Note: the PDK is modified. The flow below ran on IHP SG13G2 with a modified .lib file, in which the cells' delays, pin capacitances and power were randomly rescaled. The results are therefore not those of the original IHP SG13G2. The other PDK files (.lef, .gds, wire RC) are unchanged.

===== src/rtl/pwm_playback_ctrl_pkg.sv =====
`default_nettype none
// ============================================================================
// Module      : pwm_pkg
// Description : Shared types and constants for the PWM playback controller
//               and the pwmdac integration (state encoding, midscale value,
//               default sample-period divider).
// Revision    : 1.0 - initial release
// ============================================================================
package pwm_pkg;

    // Clocks per sample period: 2^SAMPLE_WIDTH clocks per PWM pulse times
    // four pulses per sample at the default 8-bit width.
    localparam int c_DEFAULT_TICK_DIV = 1024;

    typedef enum logic [2:0] {
        IDLE      = 3'd0,
        FETCH     = 3'd1,
        CAPTURE   = 3'd2,
        WAIT_TICK = 3'd3,
        DRAIN     = 3'd4
    } state_t;

    // Code that drives the DAC to 50 % duty, i.e. silence.
    function automatic int unsigned midscale(input int unsigned width);
        return 32'd1 << (width - 1);
    endfunction

endpackage
`default_nettype wire


===== src/rtl/pwm_playback_ctrl_if.sv =====
`default_nettype none
// ============================================================================
// Module      : pwm_playback_ctrl_if
// Description : Sample-RAM read port. Read data is valid exactly one cycle
//               after the strobe.
//   mem_rd   : read strobe            (master -> slave)
//   mem_addr : read address           (master -> slave)
//   mem_data : read data              (slave  -> master)
// Revision    : 1.0 - initial release
// ============================================================================
interface pwm_playback_ctrl_if #(
    parameter int ADDR_WIDTH   = 16,
    parameter int SAMPLE_WIDTH = 8
);
    logic                    mem_rd;
    logic [ADDR_WIDTH-1:0]   mem_addr;
    logic [SAMPLE_WIDTH-1:0] mem_data;

    modport master (output mem_rd, output mem_addr, input  mem_data);
    modport slave  (input  mem_rd, input  mem_addr, output mem_data);
endinterface
`default_nettype wire


===== src/rtl/pwm_playback_ctrl_sample_tick_gen.sv =====
`default_nettype none
// ============================================================================
// Module      : sample_tick_gen
// Description : Sample-period divider. Counts 0..TICK_DIV-1 while enabled
//               and flags the last count; held at zero when disabled or
//               cleared.
//   clk, rst  : clock, synchronous active-high reset
//   i_clear   : force count to zero
//   i_enable  : count while high
//   o_tick    : high while count == TICK_DIV-1 (and enabled)
// Revision    : 1.0 - initial release
// ============================================================================
module sample_tick_gen
    import pwm_pkg::*;
#(
    parameter int TICK_DIV = c_DEFAULT_TICK_DIV
) (
    input  logic clk,
    input  logic rst,
    input  logic i_clear,
    input  logic i_enable,
    output logic o_tick
);
    localparam int                 c_CNT_W = $clog2(TICK_DIV);
    localparam logic [c_CNT_W-1:0] c_LAST  = c_CNT_W'(TICK_DIV - 1);

    logic [c_CNT_W-1:0] r_count;

    always_ff @(posedge clk) begin
        if (rst || i_clear || !i_enable) begin
            r_count <= '0;
        end else if (r_count == c_LAST) begin
            r_count <= '0;
        end else begin
            r_count <= r_count + 1'b1;
        end
    end

    assign o_tick = i_enable && (r_count == c_LAST);

endmodule
`default_nettype wire


===== src/rtl/pwm_playback_ctrl.sv =====
`default_nettype none
// ============================================================================
// Module      : pwm_playback_ctrl
// Description : Plays a run of samples from sample RAM into the PWM DAC,
//               one sample per TICK_DIV clocks. One-shot or looped, with
//               abort; outputs midscale while idle.
//   clk, rst        : clock, synchronous active-high reset
//   i_start/i_stop  : one-cycle command pulses (stop wins)
//   i_loop_en       : reload base/length at end of each run
//   i_base_addr     : first sample address
//   i_length        : samples per run (0 = start ignored)
//   mem_if          : sample-RAM read port (master)
//   o_sample        : registered sample to pwmdac
//   o_sample_tick   : pulse in the cycle o_sample loads a memory value
//   o_busy          : not idle
//   o_done          : pulse on normal completion
// Revision    : 1.0 - initial release
// ============================================================================
module pwm_playback_ctrl
    import pwm_pkg::*;
#(
    parameter int SAMPLE_WIDTH = 8,
    parameter int ADDR_WIDTH   = 16,
    parameter int TICK_DIV     = c_DEFAULT_TICK_DIV
) (
    input  logic                    clk,
    input  logic                    rst,
    input  logic                    i_start,
    input  logic                    i_stop,
    input  logic                    i_loop_en,
    input  logic [ADDR_WIDTH-1:0]   i_base_addr,
    input  logic [ADDR_WIDTH-1:0]   i_length,
    pwm_playback_ctrl_if.master     mem_if,
    output logic [SAMPLE_WIDTH-1:0] o_sample,
    output logic                    o_sample_tick,
    output logic                    o_busy,
    output logic                    o_done
);
    localparam logic [SAMPLE_WIDTH-1:0] c_MIDSCALE = SAMPLE_WIDTH'(midscale(SAMPLE_WIDTH));

    state_t                  r_state;
    state_t                  w_next;
    logic [ADDR_WIDTH-1:0]   r_cur_addr;
    logic [ADDR_WIDTH-1:0]   r_remaining;
    logic [ADDR_WIDTH-1:0]   r_mem_addr;
    logic [SAMPLE_WIDTH-1:0] r_pf;
    logic [SAMPLE_WIDTH-1:0] r_sample;
    logic                    w_tick;
    logic                    w_busy;
    logic                    w_abort;
    logic                    w_accept;
    logic                    w_more;
    logic                    w_reload;
    logic                    w_clear;

    assign w_busy   = (r_state != IDLE);
    assign w_abort  = i_stop && w_busy;
    assign w_accept = (r_state == IDLE) && i_start && !i_stop && (i_length != '0);
    assign w_more   = (r_remaining != '0);
    assign w_reload = !w_more && i_loop_en && (i_length != '0);
    // Zero the divider in idle and on the way into idle, so a new start
    // always sees a full period before its first sample.
    assign w_clear  = !w_busy || (w_next == IDLE);

    sample_tick_gen #(
        .TICK_DIV (TICK_DIV)
    ) u_tick_gen (
        .clk      (clk),
        .rst      (rst),
        .i_clear  (w_clear),
        .i_enable (w_busy),
        .o_tick   (w_tick)
    );

    // State register
    always_ff @(posedge clk) begin
        if (rst) begin
            r_state <= IDLE;
        end else begin
            r_state <= w_next;
        end
    end

    // Next-state logic; abort overrides everything including a tick
    always_comb begin
        w_next = r_state;
        if (w_abort) begin
            w_next = IDLE;
        end else begin
            case (r_state)
                IDLE:      if (w_accept) w_next = FETCH;
                FETCH:     w_next = CAPTURE;
                CAPTURE:   w_next = WAIT_TICK;
                WAIT_TICK: if (w_tick) w_next = (w_more || w_reload) ? FETCH : DRAIN;
                DRAIN:     if (w_tick) w_next = IDLE;
                default:   w_next = IDLE;
            endcase
        end
    end

    // Output decode
    always_comb begin
        mem_if.mem_rd = 1'b0;
        o_sample_tick = 1'b0;
        o_done        = 1'b0;
        if (!w_abort) begin
            case (r_state)
                FETCH:     mem_if.mem_rd = 1'b1;
                WAIT_TICK: o_sample_tick = w_tick;
                DRAIN:     o_done        = w_tick;
                default:   ;
            endcase
        end
    end

    // Datapath. r_mem_addr is loaded only on entry to FETCH so the address
    // holds between reads.
    always_ff @(posedge clk) begin
        if (rst) begin
            r_cur_addr  <= '0;
            r_remaining <= '0;
            r_mem_addr  <= '0;
            r_pf        <= '0;
            r_sample    <= c_MIDSCALE;
        end else if (w_abort) begin
            r_sample    <= c_MIDSCALE;
        end else begin
            case (r_state)
                IDLE: begin
                    if (w_accept) begin
                        r_cur_addr  <= i_base_addr;
                        r_remaining <= i_length;
                        r_mem_addr  <= i_base_addr;
                    end
                end
                FETCH: begin
                    r_cur_addr  <= r_cur_addr + 1'b1;
                    r_remaining <= r_remaining - 1'b1;
                end
                CAPTURE: begin
                    r_pf <= mem_if.mem_data;
                end
                WAIT_TICK: begin
                    if (w_tick) begin
                        r_sample <= r_pf;
                        if (w_more) begin
                            r_mem_addr <= r_cur_addr;
                        end else if (w_reload) begin
                            r_cur_addr  <= i_base_addr;
                            r_remaining <= i_length;
                            r_mem_addr  <= i_base_addr;
                        end
                    end
                end
                DRAIN: begin
                    if (w_tick) r_sample <= c_MIDSCALE;
                end
                default: ;
            endcase
        end
    end

    assign mem_if.mem_addr = r_mem_addr;
    assign o_sample        = r_sample;
    assign o_busy          = w_busy;

endmodule
`default_nettype wire


===== src/flat_wrapper.sv =====
// flat-port wrapper written by rule: the top's interface ports become plain ports
module pwm_playback_ctrl_flat import pwm_pkg::*;
#(
    parameter int SAMPLE_WIDTH = 8,
    parameter int ADDR_WIDTH   = 16,
    parameter int TICK_DIV     = c_DEFAULT_TICK_DIV
)
  (clk, rst, i_start, i_stop, i_loop_en, i_base_addr, i_length, o_sample, o_sample_tick, o_busy, o_done, mem_if_mem_rd, mem_if_mem_addr, mem_if_mem_data);
  pwm_playback_ctrl_if #(.ADDR_WIDTH(ADDR_WIDTH), .SAMPLE_WIDTH(SAMPLE_WIDTH)) mem_if_i ();
  input  logic clk;
  input  logic rst;
  input  logic i_start;
  input  logic i_stop;
  input  logic i_loop_en;
  input  logic [ADDR_WIDTH-1:0] i_base_addr;
  input  logic [ADDR_WIDTH-1:0] i_length;
  output logic [SAMPLE_WIDTH-1:0] o_sample;
  output logic o_sample_tick;
  output logic o_busy;
  output logic o_done;
  output wire logic [$bits(mem_if_i.mem_rd)-1:0] mem_if_mem_rd;
  output wire logic [$bits(mem_if_i.mem_addr)-1:0] mem_if_mem_addr;
  input wire logic [$bits(mem_if_i.mem_data)-1:0] mem_if_mem_data;
  assign mem_if_mem_rd = mem_if_i.mem_rd;
  assign mem_if_mem_addr = mem_if_i.mem_addr;
  assign mem_if_i.mem_data = mem_if_mem_data;
  pwm_playback_ctrl #(.SAMPLE_WIDTH(SAMPLE_WIDTH), .ADDR_WIDTH(ADDR_WIDTH), .TICK_DIV(TICK_DIV)) u_core (.clk(clk), .rst(rst), .i_start(i_start), .i_stop(i_stop), .i_loop_en(i_loop_en), .i_base_addr(i_base_addr), .i_length(i_length), .mem_if(mem_if_i), .o_sample(o_sample), .o_sample_tick(o_sample_tick), .o_busy(o_busy), .o_done(o_done));
endmodule

===== config.mk =====
export PLATFORM = ihp-sg13g2
export DESIGN_NAME = pwm_playback_ctrl_flat
export DESIGN_NICKNAME = d
export VERILOG_FILES = /design/src/rtl/pwm_playback_ctrl_pkg.sv /design/src/rtl/pwm_playback_ctrl_if.sv /design/src/rtl/pwm_playback_ctrl_sample_tick_gen.sv /design/src/rtl/pwm_playback_ctrl.sv /design/src/flat_wrapper.sv
export SDC_FILE = /design/constraint.sdc
export NUM_CORES = 1
export LEC_CHECK = 0
export CORE_ASPECT_RATIO = 0.9
export CORE_MARGIN = 25
export CORE_UTILIZATION = 45
export CTS_CLUSTER_DIAMETER = 40
export CTS_CLUSTER_SIZE = 6
export DETAILED_ROUTE_END_ITERATION = 10
export DONT_BUFFER_PORTS = 1
export HOLD_SLACK_MARGIN = 0.1
export LIB_FILES = /design/modified/sg13g2_stdcell_typ_1p20V_25C.lib
export PLACE_DENSITY = 0.66
export SYNTH_ARGS = -nofsm -noshare
export SYNTH_HDL_FRONTEND = slang
export SYNTH_SLANG_ARGS = --single-unit

===== constraint.sdc =====
create_clock -name clk -period 3.2 [get_ports clk]
set_input_delay 0.16 -clock clk [delete_from_list [all_inputs] [get_ports clk]]
set_output_delay 0.16 -clock clk [all_outputs]
set_load 0.01 [all_outputs]

===== ihp-sg13g2_excerpts/config.mk =====
# Some lines of ihp-sg13g2/config.mk
# The design's config.mk overrides what is set with ?=.
export DONT_USE_CELLS += \
sg13g2_lgcp_1 \
sg13g2_sighold \
sg13g2_slgcp_1 \
sg13g2_dfrbp_2
export IO_PLACER_V ?= Metal2
export IO_PLACER_H ?= Metal3
export MIN_ROUTING_LAYER    ?= Metal2
export MAX_ROUTING_LAYER    ?= Metal5

===== ihp-sg13g2_excerpts/tech.lef =====
# Some lines of ihp-sg13g2/lef/sg13g2_tech.lef
LAYER Metal2
  TYPE ROUTING ;
  DIRECTION VERTICAL ;
  PITCH 0.48 ;
  WIDTH 0.20 ;
END Metal2
LAYER Metal3
  TYPE ROUTING ;
  DIRECTION HORIZONTAL ;
  PITCH 0.42 ;
  WIDTH 0.20 ;
END Metal3
LAYER Metal4
  TYPE ROUTING ;
  DIRECTION VERTICAL ;
  PITCH 0.48 ;
  WIDTH 0.20 ;
END Metal4
LAYER Metal5
  TYPE ROUTING ;
  DIRECTION HORIZONTAL ;
  PITCH 0.42 ;
  WIDTH 0.20 ;
END Metal5
# Some lines of ihp-sg13g2/lef/sg13g2_stdcell.lef
SITE CoreSite
  CLASS CORE ;
  SIZE 0.48 BY 3.78 ;
END CoreSite

===== ihp-sg13g2_excerpts/setRC.tcl =====
# Some lines of ihp-sg13g2/setRC.tcl
# Resistance in kohm and capacitance in pF, per um of wire. Final timing uses extracted values instead.
set_layer_rc -layer Metal2 -resistance 2.53519E-03 -capacitance 1.69121E-04
set_layer_rc -layer Metal3 -resistance 1.54329E-03 -capacitance 1.82832E-04
set_layer_rc -layer Metal4 -resistance 6.31424E-04 -capacitance 1.66454E-04
set_layer_rc -layer Metal5 -resistance 6.84051E-04 -capacitance 8.57431E-05
set_wire_rc -signal -resistance 2.07259E-03 -capacitance 1.73072E-04
set_wire_rc -clock -resistance 2.48603E-03 -capacitance 1.44812E-04

===== ihp-sg13g2_excerpts/modified/cells.lib =====
/* modified .lib: these are not the original PDK's values */
/* Excerpt of the modified library that the flow read. It holds, for a selection of cell families,
   the type with the most instances after synthesis. It also covers part of the worst setup path
   after synthesis. Delay tables are given for some arcs of that path, cut to the rows and columns
   near its slews and loads. Further tables are examples, with their first few index points only.
   Other cells, attributes and tables are omitted. */
/* /design/modified/sg13g2_stdcell_typ_1p20V_25C.lib (modified) */
library (sg13g2_stdcell_typ_1p20V_25C) {
  delay_model : table_lookup;
  capacitive_load_unit (1,pf);
  leakage_power_unit : "1pW";
  time_unit : "1ns";
  voltage_unit : "1V";
  nom_voltage : 1.2;
  power_lut_template (POWER_7x7ds1) {
    variable_1 : input_transition_time;
    variable_2 : total_output_net_capacitance;
  }
  lu_table_template (TIMING_DELAY_7x7ds1) {
    variable_1 : input_net_transition;
    variable_2 : total_output_net_capacitance;
  }
  power_lut_template (passive_POWER_7x1ds1) {
    variable_1 : input_transition_time;
  }
  cell (sg13g2_a21oi_1) {
    area : 9.072;
    cell_leakage_power : 68.6862;
    pin (Y) {
      direction : "output";
      function : "!((A1*A2)+B1)";
      max_capacitance : 0.3;
      internal_power () {
        related_pin : "B1";
        rise_power (POWER_7x7ds1) {
          index_1 ("0.0186, 0.0966");
          index_2 ("0.001, 0.0234");
          values ( \
            "0.00280007, 0.00335874", \
            "0.00272585, 0.00304801" \
          );
        }
      }
    }
    pin (A1) {
      direction : "input";
      capacitance : 0.00298378;
    }
    pin (A2) {
      direction : "input";
      capacitance : 0.003019;
    }
    pin (B1) {
      direction : "input";
      capacitance : 0.00284951;
    }
  }
  cell (sg13g2_a21oi_2) {
    area : 14.5152;
    pin (Y) {
      direction : "output";
      function : "!((A1*A2)+B1)";
      max_capacitance : 0.6;
      timing () {
        related_pin : "A1";
        timing_sense : negative_unate;
        timing_type : combinational;
        cell_fall (TIMING_DELAY_7x7ds1) {
          index_1 ("0.0186, 0.0966");
          index_2 ("0.001, 0.0468, 0.078");
          values ( \
            "0.0227395, 0.0841863, 0.12463", \
            "0.0401461, 0.110666, 0.1514" \
          );
        }
      }
    }
    pin (A1) {
      direction : "input";
      capacitance : 0.00575491;
    }
    pin (A2) {
      direction : "input";
      capacitance : 0.00601948;
    }
    pin (B1) {
      direction : "input";
      capacitance : 0.00558371;
    }
  }
  cell (sg13g2_and2_1) {
    area : 9.072;
    cell_leakage_power : 82.566;
    pin (X) {
      direction : "output";
      function : "(A*B)";
      max_capacitance : 0.3;
    }
    pin (A) {
      direction : "input";
      capacitance : 0.00231373;
    }
    pin (B) {
      direction : "input";
      capacitance : 0.00230787;
    }
  }
  cell (sg13g2_and3_1) {
    area : 12.7008;
    pin (X) {
      direction : "output";
      function : "(A*B*C)";
      max_capacitance : 0.3;
      timing () {
        related_pin : "A";
        timing_sense : positive_unate;
        timing_type : combinational;
        cell_rise (TIMING_DELAY_7x7ds1) {
          index_1 ("0.174, 0.3294, 0.6408");
          index_2 ("0.001, 0.0234");
          values ( \
            "0.12457, 0.191352", \
            "0.15347, 0.222244", \
            "0.194392, 0.269591" \
          );
        }
      }
    }
    pin (A) {
      direction : "input";
      capacitance : 0.00230751;
    }
    pin (B) {
      direction : "input";
      capacitance : 0.00228811;
    }
    pin (C) {
      direction : "input";
      capacitance : 0.00229546;
    }
  }
  cell (sg13g2_buf_1) {
    area : 7.2576;
    cell_leakage_power : 115.833;
    pin (X) {
      direction : "output";
      function : "A";
      max_capacitance : 0.3;
    }
    pin (A) {
      direction : "input";
      capacitance : 0.00199178;
    }
  }
  cell (sg13g2_buf_8) {
    area : 23.5872;
    pin (X) {
      direction : "output";
      function : "A";
      max_capacitance : 2.4;
      timing () {
        related_pin : "A";
        timing_sense : positive_unate;
        timing_type : combinational;
        cell_fall (TIMING_DELAY_7x7ds1) {
          index_1 ("0.0186, 0.0966, 0.174");
          index_2 ("0.001, 0.1872, 0.312");
          values ( \
            "0.0409765, 0.0835796, 0.106796", \
            "0.0651287, 0.108518, 0.131774", \
            "0.0812091, 0.126005, 0.149271" \
          );
        }
      }
    }
    pin (A) {
      direction : "input";
      capacitance : 0.00753789;
    }
  }
  cell (sg13g2_dfrbpq_1) {
    area : 48.9888;
    cell_leakage_power : 551.357;
    pin (Q) {
      direction : "output";
      function : "IQ";
      max_capacitance : 0.3;
      timing () {
        related_pin : "CLK";
        timing_sense : non_unate;
        timing_type : rising_edge;
        cell_fall (TIMING_DELAY_7x7ds1) {
          index_1 ("0.0186, 0.0966");
          index_2 ("0.001, 0.0234, 0.039");
          values ( \
            "0.114171, 0.154747, 0.180361", \
            "0.142002, 0.182671, 0.208386" \
          );
        }
      }
    }
    pin (CLK) {
      direction : "input";
      capacitance : 0.00202187;
      internal_power () {
        rise_power (passive_POWER_7x1ds1) {
          index_1 ("0.0186, 0.0966, 0.174");
          values ( \
            "0.010384, 0.0100209, 0.0100457" \
          );
        }
      }
    }
    pin (D) {
      direction : "input";
      capacitance : 0.00103632;
    }
    pin (RESET_B) {
      direction : "input";
      capacitance : 0.00371326;
    }
    ff (IQ,IQN) {
      clear : "RESET_B'";
      clocked_on : "CLK";
      next_state : "D";
    }
  }
  cell (sg13g2_inv_1) {
    area : 5.4432;
    cell_leakage_power : 61.7431;
    pin (Y) {
      direction : "output";
      function : "!(A)";
      max_capacitance : 0.3;
      timing () {
        related_pin : "A";
        timing_sense : negative_unate;
        timing_type : combinational;
        cell_rise (TIMING_DELAY_7x7ds1) {
          index_1 ("0.0186, 0.0966");
          index_2 ("0.001, 0.0234");
          values ( \
            "0.0152179, 0.0628237", \
            "0.0294767, 0.0942605" \
          );
        }
      }
    }
    pin (A) {
      direction : "input";
      capacitance : 0.00217926;
    }
  }
  cell (sg13g2_mux2_1) {
    area : 18.144;
    cell_leakage_power : 263.583;
    pin (X) {
      direction : "output";
      function : "(!S*A0)+(S*A1)";
      max_capacitance : 0.3;
      timing () {
        related_pin : "A0";
        timing_sense : positive_unate;
        timing_type : combinational;
        cell_rise (TIMING_DELAY_7x7ds1) {
          index_1 ("0.0186, 0.0966");
          index_2 ("0.001, 0.0234");
          values ( \
            "0.0536561, 0.101618", \
            "0.0777754, 0.125964" \
          );
        }
      }
    }
    pin (A0) {
      direction : "input";
      capacitance : 0.00239127;
    }
    pin (A1) {
      direction : "input";
      capacitance : 0.00248076;
    }
    pin (S) {
      direction : "input";
      capacitance : 0.00434327;
    }
  }
  cell (sg13g2_nand2_1) {
    area : 7.2576;
    cell_leakage_power : 69.8712;
    pin (Y) {
      direction : "output";
      function : "!(A*B)";
      max_capacitance : 0.3;
    }
    pin (A) {
      direction : "input";
      capacitance : 0.00291479;
    }
    pin (B) {
      direction : "input";
      capacitance : 0.0030079;
    }
  }
  cell (sg13g2_nand4_1) {
    area : 10.8864;
    pin (Y) {
      direction : "output";
      function : "!(A*B*C*D)";
      max_capacitance : 0.3;
      timing () {
        related_pin : "C";
        timing_sense : negative_unate;
        timing_type : combinational;
        cell_fall (TIMING_DELAY_7x7ds1) {
          index_1 ("0.0186, 0.0966, 0.174");
          index_2 ("0.001, 0.0234");
          values ( \
            "0.0562247, 0.182551", \
            "0.0744364, 0.203842", \
            "0.0871617, 0.222351" \
          );
        }
      }
    }
    pin (A) {
      direction : "input";
      capacitance : 0.00289974;
    }
    pin (B) {
      direction : "input";
      capacitance : 0.00304044;
    }
    pin (C) {
      direction : "input";
      capacitance : 0.00305936;
    }
    pin (D) {
      direction : "input";
      capacitance : 0.00302933;
    }
  }
  cell (sg13g2_nor2_1) {
    area : 7.2576;
    cell_leakage_power : 54.7295;
    pin (Y) {
      direction : "output";
      function : "!(A+B)";
      max_capacitance : 0.3;
      internal_power () {
        related_pin : "B";
        rise_power (POWER_7x7ds1) {
          index_1 ("0.0186, 0.0966, 0.174");
          index_2 ("0.001, 0.0234, 0.039");
          values ( \
            "0.00300584, 0.00356805, 0.00357143", \
            "0.00289359, 0.00322721, 0.00327501", \
            "0.00310094, 0.00319745, 0.00322307" \
          );
        }
      }
    }
    pin (A) {
      direction : "input";
      capacitance : 0.00319271;
    }
    pin (B) {
      direction : "input";
      capacitance : 0.00306501;
    }
  }
  cell (sg13g2_nor4_2) {
    area : 21.7728;
    pin (Y) {
      direction : "output";
      function : "!(A+B+C+D)";
      max_capacitance : 0.6;
      timing () {
        related_pin : "A";
        timing_sense : negative_unate;
        timing_type : combinational;
        cell_rise (TIMING_DELAY_7x7ds1) {
          index_1 ("0.0186, 0.0966");
          index_2 ("0.001, 0.0468, 0.078");
          values ( \
            "0.100084, 0.347503, 0.513445", \
            "0.122994, 0.370908, 0.537446" \
          );
        }
      }
    }
    pin (A) {
      direction : "input";
      capacitance : 0.00604682;
    }
    pin (B) {
      direction : "input";
      capacitance : 0.00600302;
    }
    pin (C) {
      direction : "input";
      capacitance : 0.00595566;
    }
    pin (D) {
      direction : "input";
      capacitance : 0.00581067;
    }
  }
  cell (sg13g2_o21ai_1) {
    area : 9.072;
    cell_leakage_power : 134.238;
    pin (Y) {
      direction : "output";
      function : "!((A1+A2)*B1)";
      max_capacitance : 0.3;
      timing () {
        related_pin : "A1";
        timing_sense : negative_unate;
        timing_type : combinational;
        cell_rise (TIMING_DELAY_7x7ds1) {
          index_1 ("0.0186, 0.0966, 0.174");
          index_2 ("0.001, 0.0234");
          values ( \
            "0.051468, 0.172193", \
            "0.0734182, 0.197145", \
            "0.0876907, 0.218499" \
          );
        }
      }
    }
    pin (A1) {
      direction : "input";
      capacitance : 0.00350641;
    }
    pin (A2) {
      direction : "input";
      capacitance : 0.00347422;
    }
    pin (B1) {
      direction : "input";
      capacitance : 0.00333802;
    }
  }
  cell (sg13g2_or2_1) {
    area : 9.072;
    cell_leakage_power : 136.725;
    pin (X) {
      direction : "output";
      function : "(A+B)";
      max_capacitance : 0.3;
      timing () {
        related_pin : "A";
        timing_sense : positive_unate;
        timing_type : combinational;
        cell_rise (TIMING_DELAY_7x7ds1) {
          index_1 ("0.0186, 0.0966");
          index_2 ("0.001, 0.0234, 0.039");
          values ( \
            "0.032129, 0.0697344, 0.0944912", \
            "0.0533123, 0.091216, 0.116003" \
          );
        }
      }
    }
    pin (A) {
      direction : "input";
      capacitance : 0.00192563;
    }
    pin (B) {
      direction : "input";
      capacitance : 0.00179175;
    }
  }
  cell (sg13g2_tiehi) {
    area : 7.2576;
    cell_leakage_power : 38.9043;
    pin (L_HI) {
      direction : "output";
      function : "1";
    }
  }
  cell (sg13g2_xnor2_1) {
    area : 14.5152;
    cell_leakage_power : 167.5;
    pin (Y) {
      direction : "output";
      function : "!(A^B)";
      max_capacitance : 0.3;
      timing () {
        related_pin : "A";
        timing_sense : non_unate;
        timing_type : combinational;
        cell_rise (TIMING_DELAY_7x7ds1) {
          index_1 ("0.0186, 0.0966, 0.174");
          index_2 ("0.001, 0.0234, 0.039");
          values ( \
            "0.0495005, 0.169638, 0.251476", \
            "0.0745634, 0.198911, 0.28108", \
            "0.090133, 0.224194, 0.307073" \
          );
        }
      }
    }
    pin (A) {
      direction : "input";
      capacitance : 0.00562179;
    }
    pin (B) {
      direction : "input";
      capacitance : 0.00508831;
    }
  }
}

The following results are with the modified .lib, not the original.
# Use of the excerpt's cells after synthesis
# synth_cells_by_type
cell_type	count	area_um2
dfrbpq_1	77	3772.1
a21oi_1	65	589.7
nor2_1	59	428.2
nand2_1	48	348.4
o21ai_1	47	426.4
buf_1	45	326.6
and2_1	30	272.2
mux2_1	12	217.7
inv_1	12	65.3
a21oi_2	7	101.6
nand4_1	7	76.2
buf_8	5	117.9
xnor2_1	5	72.6
or2_1	5	45.4
nor4_2	1	21.8
and3_1	1	12.7
tiehi	1	7.3
types not in the excerpt (18)	139	1552.3
all cells	566	8454.3

# Worst setup path after synthesis, arc by arc
# Ideal clock, no wire load.
# synth_path_start
path_type	reg-to-reg
launch_clock_arrival_ns	0.0000
# synth_path_arcs
cell_type	pins	edges	in_slew_ns	fanout	load_pF	cell_delay_ns
dfrbpq_1	CLK to Q	rise to fall	0.0000	4	0.0147	0.1323
nor4_2	A to Y	fall to rise	0.0398	8	0.0233	0.2270
and3_1	A to X	rise to rise	0.2283	1	0.0077	0.1548
buf_8	A to X	rise to rise	0.0474	6	0.0183	0.0498
nand4_1	C to Y	rise to fall	0.0156	4	0.0145	0.1317
a21o_1	A2 to X	fall to fall	0.1428	1	0.0074	0.1031
buf_8	A to X	fall to fall	0.0262	10	0.0546	0.0556
buf_16	A to X	fall to fall	0.0234	10	0.0332	0.0462
o21ai_1	A1 to Y	fall to rise	0.0145	1	0.0057	0.0756
a21oi_2	A1 to Y	rise to fall	0.0712	1	0.0010	0.0346
# synth_capture
arrival_ns	1.0107
t_required_ns	3.1126
setup_slack_ns	2.1019

The following results are with the modified .lib, not the original.
==> results.sh <==
export IMPL_routedWlPerCell_microns=25.9
export IMPL_cts_tree="done"
export IMPL_root_buffer="buf_8"
export IMPL_crit_type="reg -> reg"
export IMPL_tns_ps=0
export IMPL_core_region_area_sq_um=18500
export IMPL_yosysSeqAreaShare_pct=44.6
export IMPL_fin_cells=655
export IMPL_firstDrtPassIters=4
export IMPL_yosys_top_cells_area="dfrbpq_1 45%, a21oi_1 7.0%, nor2_1 5.1%, o21ai_1 5.0%, nand2_1 4.1%"
export IMPL_maxSlewViolCount=0
export IMPL_grt_pass1_wl_microns=26800
export IMPL_yosys_warnings=1
export IMPL_cts_buffers=17
export IMPL_layout_drive_gt1_share_pct=5.34
export IMPL_antenna_found_initial=0
export IMPL_synth_simple_gate_area_share_pct=25.7
export IMPL_vias=4010
export IMPL_synthMuxAreaShare_pct=2.58
export IMPL_synth_top_area_share_pct=44.6
export IMPL_cellLeakagePower_nw=435
export IMPL_hp_class="in -> reg"
export IMPL_max_vdd_ir_drop_mv=3.68
export IMPL_finalHoldViolations=0
export IMPL_die_w_microns=194
export IMPL_synth_distinct_cells=35
export IMPL_worst_pin_slew_ps=340
export IMPL_synthXorXnorAreaFrac_pct=1.55
export IMPL_first_global_vias=4044
export IMPL_hpwl_microns=12900
export IMPL_postSynthCellCount=566
export IMPL_wl_microns=17000
export IMPL_rsz0062_at_grt="false"
export IMPL_antenna_left=0
export IMPL_dp_slack_ps=1670
export IMPL_synth_compound_area_share_pct=18.0
export IMPL_synth_comb_area_leader="simple AND/OR/NAND/NOR gates"
export IMPL_port_buffers=0
export IMPL_startpoint="u_core.r_remaining[0]$_SDFFE_PP0P_"
export IMPL_cp_end_kind="flop"
export IMPL_arrival_ps=1790
export IMPL_rows=34
export IMPL_insertion_delay_ps=170
export IMPL_cts_buffer_depth=2
export IMPL_syn_cell_area_sq_um=8460
export IMPL_max_freq_mhz=586
export IMPL_cp_data_required_time_ps=3280
export IMPL_period_needed_ps=1710
export IMPL_cts_htree_levels=4
export IMPL_worst_slack_ps=1490
export IMPL_setup_viol=0
export IMPL_taps=0
export IMPL_period_share_pct=53.3
export IMPL_path_max_fanout=8
export IMPL_synthToLayoutAreaGrowth_pct=13.4
export IMPL_grt_overflow_total=0
export IMPL_r2r_start="u_core.r_remaining[0]$_SDFFE_PP0P_"
export IMPL_ys_seq_elements=77
export IMPL_grt_max_degree=28
export IMPL_grt_usage_pct=6.55
export IMPL_status="complete, but fails checks"
export IMPL_gp_congestion=0.495
export IMPL_clock_skew_ps=3.42
export IMPL_final_util_pct=51.8
export IMPL_dieArea_sq_um=35000
export IMPL_num_io_pins=73
export IMPL_cts_resized=0
export IMPL_die_y_microns=180
export IMPL_final_cell_mix="77 x dfrbpq_1, 77 x tiehi, 65 x a21oi_1"
export IMPL_clk_pin_slew_ps=20
export IMPL_start_util_pct=45.7
export IMPL_holdCritStartpoint="rst"
export IMPL_fanout_violations=1
export IMPL_layout_nets=699
export IMPL_vias_per_cell=6.12
export IMPL_maxCapViolCount=0
export IMPL_n_antenna_cell=0
export IMPL_drt_drc_violations_left=0
export IMPL_violations="max-fanout violations"
export IMPL_syn_area_per_cell_sq_um=14.9
export IMPL_netlist_top_cell_by_area="dfrbpq_1"
export IMPL_p_per_area_nw_per_um2=305
export IMPL_slew_headroom_pct=86.4
export IMPL_cts_sinks=77
export IMPL_place_inst=626
export IMPL_start_kind="flop"
export IMPL_drt_iter0_drc=363
-- logic make-up after synthesis --
family / Yosys count
mux: 12
simple gates: 247
compound gates: 153
xor+xnor: 9
flops: 77
buf+inv: 67
other cells: 1
-- final timing paths --
check | end | slack (ps) | cells after the start
setup / recovery | u_core.r_cur_addr[0]$_SDFFE_PP0P_ | 1490 | 9
hold / removal | u_core.mem_if.mem_addr[4]$_SDFFE_PP0P_ | 90 | 2
setup reg to reg | u_core.r_cur_addr[0]$_SDFFE_PP0P_ | 1490 | 9
hold reg to reg | u_core.o_sample[4]$_SDFFE_PP0P_ | 200 | 2
-- cell usage after synthesis, drive strengths merged --
library cell,number
dfrbpq,77
xnor2,5
nor4,10
nand2b,14
or4,1
nand3,10
o21ai,47
a21o,7
and3,1
nor2,59
nor3,21
a21oi,72
tiehi,1
nand4,7
or2,5
nand3b,4
buf,55
nor2b,28
or3,2
a22oi,22
and4,3
a221oi,5
inv,12
and2,30
xor2,4
nand2,52
mux2,12
-- layout make-up --
class                           instances  area, sq um
Clock buffer                           17          749
Inverter                               12         65.3
Fill cell                            1062         8920
Clock inverter                          3         16.3
Sequential cell                        77         3770
Tie cell                               77          559
Multi-Input combinational cell        421         4040
Timing Repair Buffer                   48          385
-- registers in the layout, summed over array words and instances (netlist names) --
signal and cells:
u_core.u_tick_gen.r_count 10, u_core.r_remaining 16, u_core.r_cur_addr 16, u_core.r_pf 8
u_core.o_sample 8, u_core.mem_if.mem_addr 16, u_core.r_state 3
-- layer usage --
metal | global-route usage, % | vias up | part of all wire, % | routed length [microns]
Metal5 | 0 | - | 0 | 0
Metal4 | 0.0870 | 0 | 1.8 | 312
Metal3 | 10.3 | 75 | 44 | 7420
Metal2 | 16.5 | 1835 | 54 | 9260
Metal1 | - | 2100 | - | -
-- worst max-delay path: stages, from the launching register on --
cell	delay, ps
dfrbpq_1	150
nor4_2	280
and3_1	240
nand4_1	210
a21oi_2	130
buf_1	120
buf_1	110
o21ai_1	50
a221oi_1	90
dlygate4sd3_1	250
-- where the power goes --
part | switching (mW) | internal, mW
sequential | 0.0531 | 1.33
combinational | 0.252 | 0.202
clock | 0.275 | 0.809
-- stage by stage --
step | cell area (sq um) | hold WS [ps] | power [mW]
6_report | 9590 | 92.0 | 2.93
5_1_grt | 9590 | 103 | 3.04
4_1_cts | 9550 | 103 | 2.94
3_5_place_dp | 8720 | 200 | 1.83
3_3_place_gp | 8720 | 195 | 1.82
2_1_floorplan | 9010 | 190 | 1.79
-- timing repair --
item                      CTS  global route
hold buffers                4             0
setup buffers               0             0
hold endpoints to repair   22             0
No activity file was read; power rests on OpenSTA's default activity.
